--- src/rtl/icache_fetch.sv ---
// Direct-mapped instruction cache sitting between the datapath fetch port and
// a slower instruction memory. Hits are answered combinationally in IDLE; a
// miss fills the whole line one word per beat, then the lookup re-evaluates.
//
// Memory handshake: while mem_read is high, mem_address is held stable until
// a cycle in which mem_valid is high. That cycle's rising edge consumes
// mem_data for mem_address. mem_valid has no meaning while mem_read is low.
// CPU handshake: readyC high means dataC belongs to addressC this cycle.
// While readyC is low the CPU keeps stalling.
module icache_fetch #(
   parameter int WORD_SIZE  = 16,
   parameter int LINE_WORDS = 4,
   parameter int NUM_LINES  = 4
) (
   input  logic                 Clk,
   input  logic                 Reset,
   input  logic                 readC,
   input  logic [WORD_SIZE-1:0] addressC,
   output logic [WORD_SIZE-1:0] dataC,
   output logic                 readyC,
   input  logic                 invalidate,
   output logic                 mem_read,
   output logic [WORD_SIZE-1:0] mem_address,
   input  logic [WORD_SIZE-1:0] mem_data,
   input  logic                 mem_valid,
   output logic [WORD_SIZE-1:0] num_hit,
   output logic [WORD_SIZE-1:0] num_miss,
   output logic                 fsm_state
);

   localparam int OFS = $clog2(LINE_WORDS);
   localparam int IDX = $clog2(NUM_LINES);
   localparam int TAG = WORD_SIZE - IDX - OFS;

   typedef enum logic {IDLE = 1'b0, FILL = 1'b1} state_t;

   state_t state;
   state_t state_next;

   logic [TAG-1:0]         tag_arr  [NUM_LINES];
   logic [WORD_SIZE-1:0]   data_arr [NUM_LINES*LINE_WORDS];
   logic [NUM_LINES-1:0]   valid;
   logic                   pend_inv;
   logic [OFS-1:0]         beat;
   logic [WORD_SIZE-OFS-1:0] fill_base;

   logic [TAG-1:0] req_tag;
   logic [IDX-1:0] req_idx;
   logic [OFS-1:0] req_ofs;
   logic [TAG-1:0] fill_tag;
   logic [IDX-1:0] fill_idx;
   logic           lookup_hit;
   logic           hit;
   logic           miss;
   logic           fill_beat;
   logic           fill_done;

   assign req_tag  = addressC[WORD_SIZE-1:IDX+OFS];
   assign req_idx  = addressC[IDX+OFS-1:OFS];
   assign req_ofs  = addressC[OFS-1:0];
   assign fill_tag = fill_base[WORD_SIZE-OFS-1:IDX];
   assign fill_idx = fill_base[IDX-1:0];

   assign lookup_hit = readC & valid[req_idx] & (tag_arr[req_idx] == req_tag);
   assign hit        = (state == IDLE) & lookup_hit;
   assign miss       = (state == IDLE) & readC & ~lookup_hit;
   assign fill_beat  = (state == FILL) & mem_valid;
   assign fill_done  = fill_beat & (beat == OFS'(LINE_WORDS - 1));

   // State register; reset aborts any fill at once so mem_read drops without a clock.
   always_ff @(posedge Clk or posedge Reset) begin
      if (Reset) state <= IDLE;
      else       state <= state_next;
   end

   // Next-state: a miss starts a fill; the last accepted beat returns to lookup.
   always_comb begin
      state_next = state;
      case (state)
         IDLE:    if (miss)      state_next = FILL;
         FILL:    if (fill_done) state_next = IDLE;
         default: state_next = IDLE;
      endcase
   end

   // Outputs: hit data is combinational; fill requests come straight from state.
   always_comb begin
      readyC      = hit;
      dataC       = hit ? data_arr[{req_idx, req_ofs}] : '0;
      mem_read    = (state == FILL);
      mem_address = (state == FILL) ? {fill_base, beat} : '0;
      fsm_state   = (state == FILL);
   end

   // Control state: valid bits, deferred invalidate, beat counter, perf counters.
   always_ff @(posedge Clk or posedge Reset) begin
      if (Reset) begin
         valid     <= '0;
         pend_inv  <= 1'b0;
         beat      <= '0;
         fill_base <= '0;
         num_hit   <= '0;
         num_miss  <= '0;
      end else begin
         if (hit) num_hit <= num_hit + WORD_SIZE'(1);
         if (miss) begin
            fill_base <= addressC[WORD_SIZE-1:OFS];
            beat      <= '0;
            num_miss  <= num_miss + WORD_SIZE'(1);
         end
         if (fill_beat) beat <= beat + OFS'(1);
         if ((state == IDLE) && invalidate) valid <= '0;
         if ((state == FILL) && invalidate) pend_inv <= 1'b1;
         // An invalidate seen at any point of the fill kills the new line too.
         if (fill_done) begin
            if (pend_inv | invalidate) begin
               valid    <= '0;
               pend_inv <= 1'b0;
            end else begin
               valid[fill_idx] <= 1'b1;
            end
         end
      end
   end

   // Tag and data storage; contents are meaningless until the valid bit is set.
   always_ff @(posedge Clk) begin
      if (fill_beat) data_arr[{fill_idx, beat}] <= mem_data;
      if (fill_done) tag_arr[fill_idx] <= fill_tag;
   end

endmodule

--- config.mk ---
export PLATFORM = ihp-sg13g2
export DESIGN_NAME = icache_fetch
export DESIGN_NICKNAME = d
export VERILOG_FILES = /design/src/rtl/icache_fetch.sv
export SDC_FILE = /design/constraint.sdc
export NUM_CORES = 1
export LEC_CHECK = 0
export ABC_CLOCK_PERIOD_IN_PS = 1800
export BUFFER_PORTS_ARGS = -buffer_cell sg13g2_buf_4
export CORE_MARGIN = 20
export CORE_UTILIZATION = 54
export CTS_CLUSTER_SIZE = 5
export DETAILED_ROUTE_END_ITERATION = 8
export GPL_ROUTABILITY_DRIVEN = 0
export PLACE_DENSITY_LB_ADDON = 0.25
export SYNTH_ARGS = -nofsm -noshare
export SYNTH_HDL_FRONTEND = slang
export SYNTH_SLANG_ARGS = --single-unit
export TNS_END_PERCENT = 30
--- constraint.sdc ---
create_clock -name Clk -period 1.8 [get_ports Clk]
set_clock_uncertainty 0.1 [all_clocks]
set_input_delay 0.27 -clock Clk [delete_from_list [all_inputs] [get_ports Clk]]
set_output_delay 0.27 -clock Clk [all_outputs]
set_load 0.03 [all_outputs]
## Word level (Yosys, flattened, before mapping)

Memory sizes are Yosys's and may differ from the RTL's.
Index checks and enable logic that the tools add are counted.

| cells by class | value |
|---|---|
| add/subtract/negate cells | 3 |
| equality and inequality tests | 2 |
| shift-type cells | 0 |
| muxes and demuxes | 21 |
| div/mod/pow operators | 0 |
| reductions and logical operators | 4 |
| order comparisons | 3 |
| $mul | 0 |
| bitwise operators | 11 |

Operators with widths:

| cell | number |
|---|---|
| adder 16 x 1 -> 16 bit (second input constant) | 2 |
| two-way mux 16 bit | 2 |
| equality test 12 bit | 1 |
| two-way mux 4 bit | 3 |
| two-way mux 1 bit | 11 |
| AND 1 bit | 7 |
| < comparator 2 x 3 -> 1 bit (second input constant) | 2 |
| two-way mux 2 bit | 2 |
| bitwise OR 4 bit | 1 |
| logical AND 1 bit | 3 |
| adder 2 x 1 -> 2 bit (second input constant) | 1 |
| binary-select mux 1 bit (select 2 bit) | 1 |
| demux 1 bit (select 2 bit) | 1 |
| equality test 2 bit (second input constant) | 1 |
| greater-or-equal comparator 2 x 1 -> 1 bit (second input constant) | 1 |
| inverter 1 bit | 2 |
| case mux 1 bit (2 select lines) | 1 |
| nonzero test 2 bit | 1 |
| bitwise OR 1 bit | 1 |

| storage, ports and cells | value |
|---|---|
| memories kept | 2 |
| output and inout bits | 67 |
| register bits | 54 |
| memory bits (writable) | 304 |
| input port bits | 37 |
| bits in latches | 0 |
| ROM bits | 0 |

Memories:

| name | depth | width | rd ports | clocked after Yosys merged registers in | write ports | line | source |
|---|---|---|---|---|---|---|---|
| data_arr | 16 | 16 | 1 | 0 | 1 | 41 | `logic [WORD_SIZE-1:0] data_arr [NUM_LINES*LINE_WORDS];` |
| tag_arr | 4 | 12 | 1 | 0 | 1 | 40 | `logic [TAG-1:0] tag_arr [NUM_LINES];` |

## Logic depth before layout (Yosys ltp)

| depth | value |
|---|---|
| depth in word-level cells | 8 |
| gate-level depth with buffers | 11 |

## Least setup slack after synthesis

Ideal clock, no wire load.

| timing | value |
|---|---|
| path type | input port to output port |
| start point | in addressC[2] |
| end point | out dataC[10] |
| path slack | -0.177 ns |
| buffers on the path | 3 |
| arrival | 1.607 ns |
| cell stages on the path | 9 |
| cell sequence | buf_8 -> mux4_1 -> a221oi_1 -> nand3_1 -> a21o_1 -> or4_1 -> buf_2 -> buf_2 -> nor2b_1 |

| between the ends | value |
|---|---|
| cells in the longest elaborated chain, start to end | 6 |
| elaborated cells between the ends (all ways) | 9 |
| classes of those cells | eq/ne (1); mux (3); bitwise (3); memory (2) |

Ends and longest elaborated chain:

| element | line | source |
|---|---|---|
| start: declaration | 18 | `input logic [WORD_SIZE-1:0] addressC,` |
| parallel branches: the longest is 5 deep, another holds memory (4 x 12 bit) | n/a |  |
| two-way mux 16 bit * | 89 | `dataC = hit ? data_arr[{req_idx, req_ofs}] : '0;` |
| end: declaration | 19 | `output logic [WORD_SIZE-1:0] dataC,` |

Mark *: on every way between the ends. The select of a mux whose other input is x is not followed.

## Final worst setup path

| timing | value |
|---|---|
| start point | mem tag_arr[3][2] (netlist name) |
| end point | out dataC[8] |

| between the ends | value |
|---|---|
| cells in the longest elaborated chain, start to end | 5 |

Ends and longest elaborated chain:

| element | line | source |
|---|---|---|
| start: declaration | 40 |  |
| memory (4 x 12 bit) | n/a |  |
| equality test 12 bit | 64 | `assign lookup_hit = readC & valid[req_idx] & (tag_arr[req_idx] == req_tag);` |
| AND 1 bit | 64 |  |
| AND 1 bit | 65 | `assign hit = (state == IDLE) & lookup_hit;` |
| two-way mux 16 bit | 89 |  |

Every way passes these cells.

==> results.txt <==
The run finished, with violations left. The final reports fail on max-fanout violations, negative setup slack. Traced cell by cell, the critical path runs through mux4_1, a221oi_1, nand3_1, a21o_1, or4_1, buf_8, buf_1, nor2b_2, buf_8. The core area came out at 54340 um2. The number of buffers and inverters on the critical path is 3.

A synthesized cell averages 27.07 um2. In this run the remaining antenna-violating nets after routing total 0. The instance count on the critical path is 9. Headroom to the max-slew limit came out at 0.8165. The design received a total of 0 well taps at floorplan. The detailed-route vias per instance came out at 5.964. Entering global routing, the biggest net connects 17 pins. By area the synthesized netlist is led by sg13g2_dfrbpq_1, sg13g2_mux2_1, sg13g2_mux4_1, sg13g2_buf_1, sg13g2_xnor2_1. After the first detailed-routing iteration, the DRC count stood at 392. The area growth from synthesis to final layout came out at 32.15%. The kind of start point of the critical path is a register.

The total via count in the routed design came out at 10324. Synthesis produced a netlist whose cell count is 1113. The routed design uses 25150 um of Metal3 wire. The time the final worst path needs with I/O delays and setup came out at 2.181 ns. The die area came out at 76290 um2. Setup violations remaining at the end of the flow were counted as 17. The total count of hold-check failures in the final report came out at 0. The number of antenna violations at the first check in global routing is 0. The number of rows created at floorplan came out at 61. The critical path starts at tag_arr[3][2]$_DFFE_PP_. After detailed placement, the total cell area comes to 34720 um2. The number of clock sinks seen by CTS came out at 358. The final-report max-slew violation count is 0. The worst hold path begins at addressC[5]. The die span in y came out at 276.2 um. The netlist area before placement came out at 30130 um2. The slew of the pin with the lowest slew margin is 0.4601 ns. The detailed-routing wirelength on Metal2 came out at 29940 um. In the final design database the tool counted 1761 nets. The clock passes through at most 3 buffers. The fmax is 458.4 MHz. The cell area after layout is 39820 um2. Data on the critical path arrives at its endpoint at 1.81 ns. Wires add up to 55920 um. TritonCTS built the clock tree.

The stage delay of the slowest cell on the critical path is 0.22 ns. After detailed routing, the average wire length per cell comes to 32.31 um. The kind of cell adding the most delay to the critical path is simple AND/OR/NAND/NOR gates. After filler insertion, the fill cell instance count of the layout stands at 2054.

Setup repair after global routing could not meet its margin everywhere. The total routing usage reported by global routing is 0.09582. The class of the tightest hold or removal check is primary input to register. The detailed-routing iteration count for the pre-antenna-repair pass is 4.

The worst voltage drop across the vdd grid came out at 0.02027 V. The final HPWL from detailed placement is 40120 um. The count of different cell masters after synthesis is 33. The number of antenna cells inserted is 0. The overall overflow remaining after global route came out at 0. The area share of the largest cell type after synthesis came out at 0.5821.

The register clock-pin slew on the reported worst setup and hold paths is 0.02 ns. The number of max-fanout violations in the final report is 1. The number of warnings issued by yosys is 1. For this run, the register share of the synthesized area comes to 0.5821. The data required time of the critical path is 1.43 ns. Synthesis inferred 358 register bits. The setup TNS after final layout came out at -6.069 ns. STA classifies the critical path endpoint as an output pin.

The horizontal die dimension is 276.2 um. The synthesized design spends more area on one cell type than any other, namely sg13g2_dfrbpq_1. During I/O placement, the number of pins put on the boundary was 104. The number of global-route vias before repair is 11446. The cell depth of the worst flop-to-flop path came out at 11.

The biggest fanout along the worst timing path came out at 7. The worst setup path is of the register to output pin kind. The source-to-sink clock delay at the later pin of the worst-skew pair is 0.40 ns.

The power after layout came out at 33430 uW. The cell chosen for the clock root is sg13g2_buf_8. Of the cells placed in the final design, the portion with a size suffix greater than 1 is 0.1739. The clock tree synthesis step divided the H-tree into 4 levels. The source of the worst register-to-register timing path is tag_arr[3][2]$_DFFE_PP_. The max-cap check violation count came out at 0. The slowest stage of the critical path is the sg13g2_or4_1 cell. The portion of the clock cycle consumed by the worst path in the final layout came out at 1.212.

The initial utilization of the core area, before any placement, comes to 0.5544. The hold-critical path depth is 3. In this run the static leakage power is 1.291 uW. The number of clock buffers added by TritonCTS is 89.

The count of buffers inserted at the top-level ports came out at 103. The DRC violation count after routing is 0. The sum of Metal4 wire segment lengths after detailed routing is 829 um. In this run the power density over the cells is 839.7 nW/um2. The worst path setup slack after routing came out at -0.3815 ns. The global-route wire length before repair came out at 85490 um. The cell with the most instances on the worst path is sg13g2_buf_8.
## cells in the mapped netlist
master	instances
sg13g2_buf_1	86
sg13g2_a21o_1	4
sg13g2_xor2_1	20
sg13g2_buf_8	3
sg13g2_a22oi_1	1
sg13g2_nand2b_1	5
sg13g2_nor3_1	15
sg13g2_tiehi	1
sg13g2_a221oi_1	2
sg13g2_nor4_2	1
sg13g2_or4_1	1
sg13g2_buf_4	2
sg13g2_nand3b_1	2
sg13g2_nor2b_1	20
sg13g2_and4_1	3
sg13g2_nor4_1	9
sg13g2_nand3_1	16
sg13g2_o21ai_1	6
sg13g2_and3_1	2
sg13g2_nor3_2	2
sg13g2_and2_1	22
sg13g2_nand2_1	16
sg13g2_inv_1	15
sg13g2_nor2_1	25
sg13g2_or3_1	1
sg13g2_mux4_1	87
sg13g2_mux2_1	331
sg13g2_a21oi_1	9
sg13g2_buf_2	13
sg13g2_dfrbpq_1	358
sg13g2_xnor2_1	26
sg13g2_buf_16	2
sg13g2_nand4_1	7
## cell type report
| cell class | count | area [um2] | area share |
|---|---|---|---|
| Sequential cell | 358 | 17540 | 0.4406 |
| Tie cell | 304 | 2206 | 0.05541 |
| Clock inverter | 1 | 7.258 | 0.0001823 |
| Timing Repair Buffer | 323 | 3950 | 0.09921 |
| Inverter | 15 | 87.09 | 0.002187 |
| Multi-Input combinational cell | 633 | 11640 | 0.2925 |
| Clock buffer | 97 | 4378 | 0.1100 |
## per-layer routing
metal | part of all wire | up-vias | GRT usage
Metal1 | - | 5359 | -
Metal5 | 0 | - | 0
Metal2 | 0.54 | 4853 | 0.2336
Metal3 | 0.45 | 112 | 0.1565
Metal4 | 0.015 | 0 | 0.001123
## kinds of logic (layout without fill, tap and decap cells)
kind of cell	Yosys count	in the layout	share of synthesized area
AND/OR/NAND/NOR	147	147	0.04498
flip-flops	358	358	0.5821
AO/OA/AOI/OAI	22	22	0.007526
XOR/XNOR	46	46	0.02216
other	1	304	0.0002409
multiplexers	418	418	0.3093
buffers and inverters	121	436	0.03366
## registers in the layout, summed over array words and instances, names as in the netlist
name,count
num_miss,16
fill_base,14
data_arr,256
valid,4
fsm_state,1
tag_arr,48
pend_inv,1
num_hit,16
beat,2
## metrics by stage
step / utilization / setup WS (ns) / instances / hold slack (ns)
after floorplan: - / -0.03509 / 1416 / 0.1617
after detailed placement: 0.6389 / -0.3248 / 1604 / 0.1779
final: 0.7327 / -0.3815 / 1731 / 0.03876
after global routing: 0.7327 / -0.5088 / 1731 / 0.004622
after global placement: 0.6389 / -0.3175 / 1604 / 0.1742
after CTS: 0.7301 / -0.4254 / 1729 / 0.005843
## worst paths after layout
check	endpoint	slack, ns
setup / recovery	dataC[8]	-0.38
hold / removal	fill_base[3]$_DFFE_PP0P_	0.04
setup reg to reg	num_hit[3]$_DFFE_PP0P_	0.02
hold reg to reg	num_hit[15]$_DFFE_PP0P_	0.18
max in group asynchronous	num_miss[8]$_DFFE_PP0P_	1.00
min in group asynchronous	num_hit[10]$_DFFE_PP0P_	0.13
## cell usage in the layout, fill, tap and decap left out, types with 4 or more instances in the layout
| cell | n |
|---|---|
| sg13g2_o21ai_1 | 6 |
| sg13g2_nand2b_1 | 5 |
| sg13g2_buf_16 | 98 |
| sg13g2_tiehi | 304 |
| sg13g2_nor2b_1 | 4 |
| sg13g2_buf_1 | 122 |
| sg13g2_xor2_1 | 20 |
| sg13g2_dfrbpq_1 | 356 |
| sg13g2_nand4_1 | 7 |
| sg13g2_buf_2 | 47 |
| sg13g2_nor2_1 | 24 |
| sg13g2_a21o_1 | 4 |
| sg13g2_nor2b_2 | 16 |
| sg13g2_inv_1 | 14 |
| sg13g2_buf_8 | 34 |
| sg13g2_nor4_1 | 8 |
| sg13g2_xnor2_1 | 26 |
| sg13g2_a21oi_1 | 9 |
| sg13g2_nor3_1 | 15 |
| sg13g2_mux4_1 | 87 |
| sg13g2_buf_4 | 96 |
| sg13g2_nand2_1 | 16 |
| sg13g2_and2_1 | 22 |
| sg13g2_dlygate4sd3_1 | 23 |
| sg13g2_nand3_1 | 16 |
| sg13g2_mux2_1 | 331 |
## worst min-delay path: cells and delay by family
| family | cells | cell delay [ns] |
|---|---|---|
| multiplexers | 1 | 0.10 |
| buffers and inverters | 2 | 0.13 |
## power breakdown
part / switching [uW] / internal, uW
clock: 2960 / 7760
combinational: 2050 / 3640
sequential: 1410 / 15600
## repair_timing
action                     in CTS  in global routing
resized for setup              22                 19
pin swaps                       3                  6
hold buffers                   23                  0
setup buffers                   4                  2
hold endpoints to repair       41                  0
setup endpoints to repair      27                 36
Note: power is estimated with default switching activity, not from simulation.
